<file path="src/rtl/phy_rx_sync_monitor_pkg.sv">
// Shared PCS definitions: sync-state encoding and the 8b10b K-code set.
`default_nettype none

package phy_rx_sync_monitor_pkg;

   typedef enum logic [1:0] {
      ST_LOS      = 2'd0,
      ST_ACQ      = 2'd1,
      ST_SYNC     = 2'd2,
      ST_SYNC_ERR = 2'd3
   } sync_state_t;

   localparam logic [7:0] K28_5 = 8'hBC;
   localparam logic [7:0] K23_7 = 8'hF7;
   localparam logic [7:0] K27_7 = 8'hFB;
   localparam logic [7:0] K29_7 = 8'hFD;
   localparam logic [7:0] K30_7 = 8'hFE;
   localparam logic [7:0] K28_0 = 8'h1C;

   function automatic logic is_known_k(input logic [7:0] sym);
      return (sym == K28_5) || (sym == K23_7) || (sym == K27_7) ||
             (sym == K29_7) || (sym == K30_7) || (sym == K28_0);
   endfunction

endpackage

`default_nettype wire

</file>
<file path="src/rtl/phy_rx_word_classify.sv">
// Combinational classifier: flags aligned commas and invalid PCS words.
`default_nettype none

module phy_rx_word_classify
   import phy_rx_sync_monitor_pkg::*;
(
   input  logic [15:0] data,
   input  logic [1:0]  k,
   input  logic        enc_err,
   output logic        comma,
   output logic        invalid
);

   logic bad_k_hi;
   logic bad_k_lo;
   logic split_comma;

   assign bad_k_hi    = k[1] && !is_known_k(data[15:8]);
   assign bad_k_lo    = k[0] && !is_known_k(data[7:0]);
   // A comma in the second symbol means the word boundary is off by one byte.
   assign split_comma = k[0] && (data[7:0] == K28_5);

   assign invalid = enc_err || split_comma || bad_k_hi || bad_k_lo;
   assign comma   = (k == 2'b10) && (data[15:8] == K28_5) && !enc_err;

endmodule

`default_nettype wire

</file>
<file path="src/rtl/phy_rx_sync_monitor.sv">
// Receive word-sync monitor: comma acquisition, error-credit loss-of-sync FSM,
// one-cycle registered datapath and saturating error / LOS counters.
`default_nettype none

module phy_rx_sync_monitor
   import phy_rx_sync_monitor_pkg::*;
#(
   parameter int g_acq_commas = 3,
   parameter int g_good_run   = 4,
   parameter int g_max_err    = 4
) (
   input  logic        clk_sys_i,
   input  logic        rst_n_i,
   input  logic        rx_valid_i,
   input  logic [15:0] rx_data_i,
   input  logic [1:0]  rx_k_i,
   input  logic        rx_enc_err_i,
   input  logic        cnt_clr_i,
   output logic [15:0] rx_data_o,
   output logic [1:0]  rx_k_o,
   output logic        rx_valid_o,
   output logic        link_up_o,
   output logic [1:0]  state_o,
   output logic        los_p1_o,
   output logic [15:0] err_cnt_o,
   output logic [7:0]  los_cnt_o
);

   localparam int CW  = $clog2(g_acq_commas + 1);
   localparam int CRW = $clog2(g_max_err + 1);
   localparam int RW  = $clog2(g_good_run + 1);
   localparam logic [CW-1:0]  ACQ_LAST = CW'(g_acq_commas - 1);
   localparam logic [CRW-1:0] CR_LAST  = CRW'(g_max_err - 1);
   localparam logic [RW-1:0]  RUN_LAST = RW'(g_good_run - 1);

   sync_state_t    state, state_nxt;
   logic [CW-1:0]  comma_cnt, comma_cnt_nxt;
   logic [CRW-1:0] credit, credit_nxt;
   logic [RW-1:0]  run, run_nxt;
   logic           los_evt;
   logic           is_comma;
   logic           is_invalid;
   logic           bad_word;

   phy_rx_word_classify u_classify (
      .data    (rx_data_i),
      .k       (rx_k_i),
      .enc_err (rx_enc_err_i),
      .comma   (is_comma),
      .invalid (is_invalid)
   );

   assign bad_word = rx_valid_i && is_invalid;

   always_ff @(posedge clk_sys_i or posedge rst_n_i) begin
      if (rst_n_i) begin
         state     <= ST_LOS;
         comma_cnt <= '0;
         credit    <= '0;
         run       <= '0;
      end else begin
         state     <= state_nxt;
         comma_cnt <= comma_cnt_nxt;
         credit    <= credit_nxt;
         run       <= run_nxt;
      end
   end

   always_comb begin
      state_nxt     = state;
      comma_cnt_nxt = comma_cnt;
      credit_nxt    = credit;
      run_nxt       = run;
      los_evt       = 1'b0;
      if (rx_valid_i) begin
         case (state)
            ST_LOS: begin
               if (is_comma) begin
                  if (ACQ_LAST == '0) begin
                     state_nxt = ST_SYNC;
                  end else begin
                     state_nxt     = ST_ACQ;
                     comma_cnt_nxt = CW'(1);
                  end
               end
            end
            ST_ACQ: begin
               if (is_invalid) begin
                  state_nxt     = ST_LOS;
                  comma_cnt_nxt = '0;
               end else if (is_comma) begin
                  if (comma_cnt == ACQ_LAST) begin
                     state_nxt     = ST_SYNC;
                     comma_cnt_nxt = '0;
                  end else begin
                     comma_cnt_nxt = comma_cnt + CW'(1);
                  end
               end
            end
            ST_SYNC: begin
               if (is_invalid) begin
                  state_nxt  = ST_SYNC_ERR;
                  credit_nxt = CRW'(1);
                  run_nxt    = '0;
               end
            end
            default: begin
               // An invalid word always wins over a pending credit decrement.
               if (is_invalid) begin
                  run_nxt = '0;
                  if (credit == CR_LAST) begin
                     state_nxt  = ST_LOS;
                     credit_nxt = '0;
                     los_evt    = 1'b1;
                  end else begin
                     credit_nxt = credit + CRW'(1);
                  end
               end else if (run == RUN_LAST) begin
                  run_nxt    = '0;
                  credit_nxt = credit - CRW'(1);
                  if (credit == CRW'(1)) begin
                     state_nxt = ST_SYNC;
                  end
               end else begin
                  run_nxt = run + RW'(1);
               end
            end
         endcase
      end
   end

   always_ff @(posedge clk_sys_i or posedge rst_n_i) begin
      if (rst_n_i) begin
         rx_data_o  <= '0;
         rx_k_o     <= '0;
         rx_valid_o <= 1'b0;
         los_p1_o   <= 1'b0;
         err_cnt_o  <= '0;
         los_cnt_o  <= '0;
      end else begin
         rx_data_o  <= rx_data_i;
         rx_k_o     <= rx_k_i;
         rx_valid_o <= rx_valid_i && (state_nxt == ST_SYNC || state_nxt == ST_SYNC_ERR);
         los_p1_o   <= los_evt;
         if (cnt_clr_i) begin
            err_cnt_o <= '0;
            los_cnt_o <= '0;
         end else begin
            if (bad_word && err_cnt_o != 16'hFFFF) begin
               err_cnt_o <= err_cnt_o + 16'd1;
            end
            if (los_evt && los_cnt_o != 8'hFF) begin
               los_cnt_o <= los_cnt_o + 8'd1;
            end
         end
      end
   end

   assign link_up_o = (state == ST_SYNC) || (state == ST_SYNC_ERR);
   assign state_o   = state;

endmodule

`default_nettype wire

</file>
<file path="config.mk">
export PLATFORM = ihp-sg13g2
export DESIGN_NAME = phy_rx_sync_monitor
export DESIGN_NICKNAME = d
export VERILOG_FILES = /design/src/rtl/phy_rx_sync_monitor_pkg.sv /design/src/rtl/phy_rx_word_classify.sv /design/src/rtl/phy_rx_sync_monitor.sv
export SDC_FILE = /design/constraint.sdc
export NUM_CORES = 1
export LEC_CHECK = 0
export BUFFER_PORTS_ARGS = -buffer_cell sg13g2_buf_2
export CAP_MARGIN = 5
export CORE_MARGIN = 18
export CORE_UTILIZATION = 42
export CTS_CLUSTER_DIAMETER = 120
export CTS_CLUSTER_SIZE = 6
export DETAILED_ROUTE_END_ITERATION = 10
export PLACE_DENSITY = 0.65
export SLEW_MARGIN = 30
export SYNTH_ARGS = -nofsm -noshare
export SYNTH_HDL_FRONTEND = slang
export SYNTH_SLANG_ARGS = --single-unit
</file>
<file path="constraint.sdc">
create_clock -name clk_sys_i -period 1.7 [get_ports clk_sys_i]
set_input_delay 0.085 -clock clk_sys_i [delete_from_list [all_inputs] [get_ports clk_sys_i]]
set_output_delay 0.085 -clock clk_sys_i [all_outputs]
set_load 0.005 [all_outputs]
</file>
==> results of run 1 <==
==> per-layer routing <==
layer | vias to the layer above | track usage, %
Metal1 | 1321 | -
Metal2 | 1155 | 17.08
Metal5 | - | 0
Metal3 | 45 | 9.570
Metal4 | 0 | 0.04318
==> cell usage in the layout, fill, tap and decap left out, types with 2 or more instances in the layout <==
cell / n
buf_2: 71
dfrbpq_1: 54
nor2_1: 32
a21oi_1: 21
buf_1: 21
inv_1: 20
nand4_1: 20
mux2_1: 19
nor2b_1: 18
dlygate4sd3_1: 18
nand3_1: 17
nor3_1: 14
o21ai_1: 14
buf_4: 11
nand2_1: 10
and4_1: 8
nand2b_1: 8
or3_1: 4
and2_1: 3
nor4_1: 3
a221oi_1: 3
or2_1: 2
a22oi_1: 2
and3_1: 2
a21o_1: 2
or4_1: 2
==> report_power, final <==
group / switching, mW / total [mW] / internal [mW]
combinational: 0.0934 / 0.179 / 0.0855
sequential: 0.0158 / 1.74 / 1.73
clock: 0.272 / 0.472 / 0.199
==> through the flow <==
| stage | power (mW) | std cells |
|---|---|---|
| final | 2.394 | 408 |
| after floorplan | 1.846 | 302 |
| after detailed placement | 1.919 | 379 |
| after CTS | 2.405 | 408 |
| after global routing | 2.473 | 408 |
| after global placement | 1.915 | 379 |
==> sequential cells by signal, summed over array words and instances, names as in the netlist <==
signal	flops
los_cnt_o	8
comma_cnt	2
credit	3
los_p1_o	1
rx_k_o	2
rx_valid_o	1
state_o	2
run	3
rx_data_o	16
err_cnt_o	16
==> worst min-delay path by stage <==
stage                             from  cells past startpoint      endpoint  slack [ns]
after floorplan           rx_data_i[0]                      0  rx_data_o[0]        0.12
final                        cnt_clr_i                      3  los_cnt_o[4]         0.1
after CTS                    cnt_clr_i                      3  los_cnt_o[4]        0.09
after global placement       rx_k_i[1]                      1     rx_k_o[1]        0.18
after detailed placement  rx_data_i[4]                      1  rx_data_o[4]        0.18
after global routing         cnt_clr_i                      3  los_cnt_o[4]        0.09
==> worst max-delay path, stage by stage <==
cell           delay, ns
dlygate4sd3_1       0.36
buf_2               0.10
nand2_2             0.06
nor4_2              0.15
a22oi_1             0.15
a21oi_1             0.27
buf_4               0.21
buf_1               0.13
or3_1               0.11
a21oi_1             0.05
==> area by class of cell <==
class	instances	area [µm²]
clock buffer	9	130.6
clock inverter	2	10.89
fill	703	5861
inverter	18	97.98
multi-input combinational	212	2214
sequential	54	2645
timing repair buffer	113	1143
==> timing repair <==
item,4_1_cts,5_1_grt
setup buffers,0,0
hold buffers,18,0
endpoints found under the hold margin,18,0
==> cells by family (layout without fill, tap and decap cells) <==
kind of cell	count (synthesis)	after routing
buf+inv	36	142
flops	54	54
compound gates	42	42
simple gates	150	150
mux	19	19
xor+xnor	1	1
==> out/results.tsv, run 1 <==
metric	value	unit
outcome	finished, final reports clean	
reg-to-reg endpoint	err_cnt_o[2]	
final setup fails	0	
largest cells by area after synthesis	dfrbpq_1 51%, mux2_1 6.7%, nor2_1 4.5%	
clk_skew	0.003508	ns
R2R cell count	7	
largest net degree at the start of global routing	9	
number of detailed-route iterations in the first pass	4	
Yosys warnings	1	
Worst VDD drop	0.004928	V
Ant. Diodes	0	
unrepaired setup endpoints after global routing	no	
core outline area	0.01210	mm²
Critical Path RT	1.82	ns
Fin Setup TNS	0	ns
post-layout min period	1.561	ns
Place WS	0.2874	ns
share of cells above drive strength 1	21.81	%
Synth top cells by count	54 x dfrbpq_1, 32 x nor2_1, 21 x a21oi_1	
drt via density	6.179	
CTS Buffer Depth	2	
drc violations	0	
Worst-Skew Late Latency	0.24	ns
CP endpoint kind	flip-flop	
FF+latch count, synth	54	
Compound-Gate Fraction of Synth Area	7.935	%
die area	0.02151	mm²
PnR worst setup slack	0.1392	ns
routed length on Metal4	191	µm
DIE WIDTH	146.7	µm
Hold WS	0.09618	ns
synthesized area per cell	17.03	µm²
crit path launch	rx_data_i[10]	
main combinational cell family by area after synthesis	simple AND/OR/NAND/NOR gates	
top-level I/O count	70	
Post-Syn Instances	302	
routed vias	2521	
CTS H-tree lvls	3	
Post-Syn Nets	325	
hold crit path type	input pin to flip-flop	
register area share after synthesis	51.43	%
FF-to-FF Start	err_cnt_o[0]	
fmax	0.6407	GHz
# rows	29	
Post-CTS Resized	0	
Final HPWL DP	7.432	mm
Die Y	146.7	µm
nets@finish	431	
leakage	395.7	nW
XOR/XNOR Fraction of Synth Area	0.2822	%
Startpoint Class	input pin	
R2R Setup Slk	0.32	ns
Final Hold Fails	0	
most frequent cell after synthesis	dfrbpq_1	
Initial DRC Count	130	
area post-placement	0.005806	mm²
Antenna Nets Post-Route	0	
global-route wire length before repair	15.84	mm
Root Buffer	buf_4	
Total Routing Usage GR	6.439	%
Metal2 WL	5.548	mm
RePlAce Congestion	0.4674	
clock tree sinks	54	
Reg clk slew, reported paths	0.05	ns
initial antenna violation count	0	
GR Overflow Total	0	
Slew HR	88.44	%
mapped cell area	0.005144	mm²
share of the synthesized area in the top cell type	51.43	%
Slew @ Worst Pin	0.2900	ns
crit share post-route	91.81	%
power density cells	383.5	mW/mm²
vias in the first global route	2549	
simple-gate share of the synthesized area	28.11	%
final instance area	0.006242	mm²
TAP cells	0	
Routed WL per cell	24.51	µm
cts bufs inserted	9	
Netlist cell types	34	
WL final	9.999	mm
initial core utilization	42.50	%
Layout area overhead	21.34	%
Max FO, Critical Path	8	
post-layout util	51.57	%
Top Metal Used	Metal4	
CTS tree	built	
# Max-Cap Violations	0	
Metal3 routed WL	4.259	mm
mux cell area share after synthesis	6.702	%
Final Max Slew Viols	0	
top_reg_cell synth	dfrbpq_1	
IO buf count	69	
critical setup path kind	input pin to flip-flop	
max-fanout violation count	0	
area leader, netlist	dfrbpq_1	
crit path DAT	1.68	ns
Critical Path End	los_cnt_o[1]	
Note: power is estimated with default switching activity, not from simulation.
==> run 2, diff against run 1 <==
Settings changed: BUFFER_PORTS_ARGS -buffer_cell sg13g2_buf_2 to default, DONT_BUFFER_PORTS from default to 1, PLACE_DENSITY 0.65 to default.
==> run 2 against run 1 <==
Net effect: the run now ends with fanout limit unresolved; hold slack worse by 0.088 ns; cell count decreased by 15%; global-route usage increased by 0.11 points; sequential power about the same; routed wire length rose by 3.1%; critical path depth decreased by 3; largest power group unchanged; non-clock buffer count shrank 63; via count fell by 6.1%.
==> out/results.tsv, run 2 (synthesis gave the netlist of run 1 again) <==
metric	value	unit
FF-to-FF Start	err_cnt_o[1]	
net switching power	357.7	µW
footprint of the multi-input gates	0.002214	mm²
Max FO, Critical Path	6	
R2R cell count	7	
WL final	10.31	mm
vias in the first global route	2294	
outcome	finished, violations left	
nets@finish	368	
CTS H-tree lvls	3	
IO buf count	0	
hold worst-path end	err_cnt_o[0]	
final setup fails	0	
drt via density	6.861	
clock tree sinks	54	
Post-CTS Repair Setup Buffers	0	
post-layout min period	1.476	ns
max-fanout violation count	1	
top-level I/O count	70	
die area	0.02151	mm²
most common cell after layout, fill and taps aside	dfrbpq_1	
clock power share	19.7	%
Switching Fraction	15.18	%
Routed WL per cell	29.89	µm
Antenna Nets Post-Route	0	
Fin Setup TNS	0	ns
Root Buffer	buf_4	
most frequent cells in the layout	54 x dfrbpq_1, 32 x nor2_1, 30 x dlygate4sd3_1	
power density cells	409.2	mW/mm²
CP endpoint kind	flip-flop	
Layout area overhead	11.92	%
global-route wire length before repair	15.90	mm
cts bufs inserted	9	
leakage	425.2	nW
fmax	0.6774	GHz
fill count	700	
Post-CTS Resized	0	
Hold Crit Depth	2	
Slew @ Worst Pin	0.3440	ns
Slew HR	86.28	%
DIE WIDTH	146.7	µm
# Max-Cap Violations	0	
post-layout util	47.57	%
Reg power frac	74.2	%
Metal2 WL	5.791	mm
number of detailed-route iterations in the first pass	4	
core outline area	0.01210	mm²
Critical Path, Cell by Cell	and4_1, nand3_1, or3_1, buf_1, nand3_1, nor3_1, mux2_1	
routed length on Metal4	263	µm
Startpoint Class	flip-flop	
Metal3 routed WL	4.259	mm
CTS Buffer Depth	2	
reg-to-reg endpoint	err_cnt_o[2]	
routed vias	2367	
hold_sp	cnt_clr_i	
drc violations	0	
crit share post-route	86.84	%
largest net degree at the start of global routing	33	
Die Y	146.7	µm
RePlAce Congestion	0.4674	
hold crit path type	input pin to flip-flop	
GR Overflow Total	0	
initial antenna violation count	0	
# rows	29	
cell internal pwr	1.998	mW
biggest regs	err_cnt_o x16, rx_data_o x16, los_cnt_o x8	
TAP cells	0	
Max stage delay cell, worst path	dfrbpq_1	
clk_skew	0.004739	ns
initial core utilization	42.50	%
most frequent cell on the critical path	nand3_1	
Critical Path RT	1.82	ns
Initial DRC Count	164	
Reg clk slew, reported paths	0.05	ns
Comb power frac	6.1	%
failing checks	fanout limit	
Ant. Diodes	0	
cts hold-fix bufs	22	
Reg area	0.002645	mm²
Max stage delay on crit path	0.27	ns
share of cells above drive strength 1	5.797	%
Total Routing Usage GR	6.551	%
CTS tree	built	
Final Max Slew Viols	0	
crit path DAT	1.60	ns
critical setup path kind	flip-flop to flip-flop	
Final HPWL DP	7.094	mm
Worst-Skew Late Latency	0.24	ns
unrepaired setup endpoints after global routing	no	
Final Hold Fails	0	
Worst VDD drop	0.004675	V
R2R Setup Slk	0.22	ns
==> run 2: cell type report <==
| type | instances | share of cell area, % |
|---|---|---|
| Clock buffer | 9 | 2.269 |
| Multi-Input combinational cell | 212 | 38.45 |
| Sequential cell | 54 | 45.95 |
| Timing Repair Buffer | 50 | 11.44 |
| Inverter | 18 | 1.702 |
| Clock inverter | 2 | 0.1891 |
==> run 2: metrics by stage <==
| stage | power [mW] | setup slack, ns | cells | cell area, µm² | hold slack (ns) |
|---|---|---|---|---|---|
| 2_1_floorplan | 1.846 | 0.4614 | 302 | 5144 | 0.1172 |
| 3_3_place_gp | 1.863 | 0.2944 | 304 | 5126 | 0.1178 |
| 3_5_place_dp | 1.865 | 0.2775 | 304 | 5126 | 0.1177 |
| 4_1_cts | 2.354 | 0.2454 | 337 | 5626 | 0.0004655 |
| 5_1_grt | 2.438 | 0.1154 | 345 | 5757 | 0.0005822 |
| 6_report | 2.356 | 0.2238 | 345 | 5757 | 0.008580 |
==> run 2: worst max-delay path by stage <==
stage	start	end	slack, ns
detailed placement	err_cnt_o[1]	err_cnt_o[3]	0.28
floorplan	rst_n_i	comma_cnt[0]	0.46
CTS	err_cnt_o[1]	err_cnt_o[2]	0.25
global placement	err_cnt_o[1]	err_cnt_o[3]	0.29
global route	err_cnt_o[1]	err_cnt_o[3]	0.12
finish	err_cnt_o[1]	err_cnt_o[2]	0.22
==> run 2: critical path, delay by kind of cell, from the launching register on <==
kind	cells	cell delay (ns)
muxes	1	0.17
DFF	1	0.27
and+or+nand+nor	5	0.78
buffers and inverters	1	0.13
==> run 2: power groups by stage <==
stage          logic, mW  registers, mW  clock network (mW)
2_1_floorplan     0.0816           1.76                   0
3_3_place_gp      0.0916           1.77                   0
3_5_place_dp      0.0923           1.77                   0
4_1_cts            0.126           1.75               0.480
5_1_grt            0.159           1.75               0.530
6_report           0.143           1.75               0.464
==> run 2: per-layer routing <==
metal   vias up  share of wire [%]  GRT usage (%)
Metal5        -                  0              0
Metal4        0                2.6              0
Metal3       53                 41          9.505
Metal2     1118                 56          17.72
Metal1     1196                  -              -
==> run 3, diff against run 2 <==
Settings changed: CAP_MARGIN 5 to 10, PLACE_DENSITY_LB_ADDON from default to 0.15.
==> run 3 against run 2 <==
Net effect: the flow still finishes with violations (fanout limit); combinational power down 8%; hold slack better by 0.036 ns; sequential cell count unchanged; largest power group unchanged; register-to-register slack better by 0.09 ns; first-iteration DRC count down 37%; clock power down 1%.
==> out/results.tsv, run 3 (synthesis gave the netlist of run 1 again) <==
metric	value	unit
Critical Path RT	1.81	ns
number of detailed-route iterations in the first pass	4	
IO buf count	0	
post-layout min period	1.389	ns
Reg clk slew, reported paths	0.05	ns
vias in the first global route	2328	
Worst-Skew Late Latency	0.23	ns
Max stage delay on crit path	0.26	ns
Metal2 WL	5.535	mm
drt via density	6.644	
failing checks	fanout limit	
top-level I/O count	70	
WL final	9.915	mm
Total Routing Usage GR	6.528	%
TAP cells	0	
CTS Buffer Depth	2	
largest net degree at the start of global routing	30	
power density cells	414.5	mW/mm²
cts bufs inserted	9	
share of cells above drive strength 1	5.882	%
most common cell after layout, fill and taps aside	dfrbpq_1	
Worst VDD drop	0.007061	V
Final Hold Fails	0	
Slew @ Worst Pin	0.3060	ns
Total Power	2.339	mW
most frequent cells in the layout	54 x dfrbpq_1, 32 x nor2_1, 23 x dlygate4sd3_1	
biggest regs	err_cnt_o x16, rx_data_o x16, los_cnt_o x8	
nets@finish	363	
Routed WL per cell	29.16	µm
crit share post-route	81.71	%
Critical Path, Cell by Cell	and4_1, nand3_1, or3_1, buf_1, nand3_1, nor3_1, mux2_1	
post-layout util	46.63	%
Metal3 routed WL	4.169	mm
RePlAce Congestion	0.4678	
leakage	430.7	nW
Slew HR	87.80	%
final setup fails	0	
fmax	0.7199	GHz
Fin Setup TNS	0	ns
GR Overflow Total	0	
unrepaired setup endpoints after global routing	no	
# Max-Cap Violations	0	
CP endpoint kind	flip-flop	
initial core utilization	42.50	%
crit path DAT	1.50	ns
routed vias	2259	
initial antenna violation count	0	
outcome	finished, violations left	
area post-placement	0.005111	mm²
core outline area	0.01210	mm²
Die Y	146.7	µm
DIE WIDTH	146.7	µm
clock tree sinks	54	
Max FO, Critical Path	6	
Layout area overhead	9.700	%
routed length on Metal4	210	µm
Startpoint Class	flip-flop	
Hold WS	0.04411	ns
critical setup path kind	flip-flop to flip-flop	
max-fanout violation count	2	
fill count	715	
die area	0.02151	mm²
# rows	29	
global-route wire length before repair	15.78	mm
final instance area	0.005643	mm²
Max stage delay cell, worst path	and4_1	
clk_skew	0.001317	ns
CTS tree	built	
hold crit path type	input pin to flip-flop	
Ant. Diodes	0	
Antenna Nets Post-Route	0	
Post-CTS Repair Setup Buffers	0	
Initial DRC Count	103	
Root Buffer	buf_4	
Final Max Slew Viols	0	
CTS H-tree lvls	3	
drc violations	0	
most frequent cell on the critical path	nand3_1	
Final HPWL DP	7.015	mm
run 3: area by class of cell:
class | count | area (µm²) | share of cell area [%]
sequential | 54 | 2645 | 46.88
multi-input combinational | 212 | 2214 | 39.23
timing repair buffer | 45 | 544.3 | 9.646
clock buffer | 9 | 130.6 | 2.315
inverter | 18 | 97.98 | 1.736
clock inverter | 2 | 10.89 | 0.1929
run 3: worst max-delay path, delay by kind of cell (launching register included):
kind	cells	cell delay [ns]
AND/OR/NAND/NOR	5	0.75
flip-flops	1	0.25
multiplexers	1	0.15
buffers and inverters	1	0.13
run 3: path summary, 6_finish.rpt:
| path | from | end | slack [ns] | cells past startpoint |
|---|---|---|---|---|
| min in group asynchronous | rst_n_i | rx_data_o[5] | 0.11 | 1 |
| max in group asynchronous | rst_n_i | los_cnt_o[3] | 1.12 | 3 |
| worst max-delay path | err_cnt_o[1] | err_cnt_o[2] | 0.31 | 7 |
| worst min register to register | run[2] | run[2] | 0.28 | 1 |
| worst max register to register | err_cnt_o[1] | err_cnt_o[2] | 0.31 | 7 |
| worst min-delay path | rx_valid_i | err_cnt_o[9] | 0.04 | 2 |
run 3: through the flow:
step / std cells / setup slack (ns)
final: 340 / 0.3110
after global routing: 340 / 0.1689
after CTS: 335 / 0.3049
after detailed placement: 304 / 0.3283
after global placement: 304 / 0.3431
after floorplan: 302 / 0.4614
run 3: power breakdown:
part / switching (mW) / internal (mW)
logic: 0.0707 / 0.0618
clock network: 0.259 / 0.199
registers: 0.0200 / 1.73
run 3: repair_timing:
| action | 4_1_cts | 5_1_grt |
|---|---|---|
| hold buffers | 20 | 3 |
| hold endpoints to repair | 29 | 10 |
| endpoints found under the setup margin | 0 | 0 |
| resized for setup | 0 | 0 |
run 3: layer usage:
| metal | global-route usage, % | share of wire (%) | up-vias |
|---|---|---|---|
| Metal3 | 9.325 | 42 | 35 |
| Metal2 | 17.85 | 56 | 1040 |
| Metal4 | 0 | 2.1 | 0 |
| Metal1 | - | - | 1184 |
| Metal5 | 0 | 0 | - |
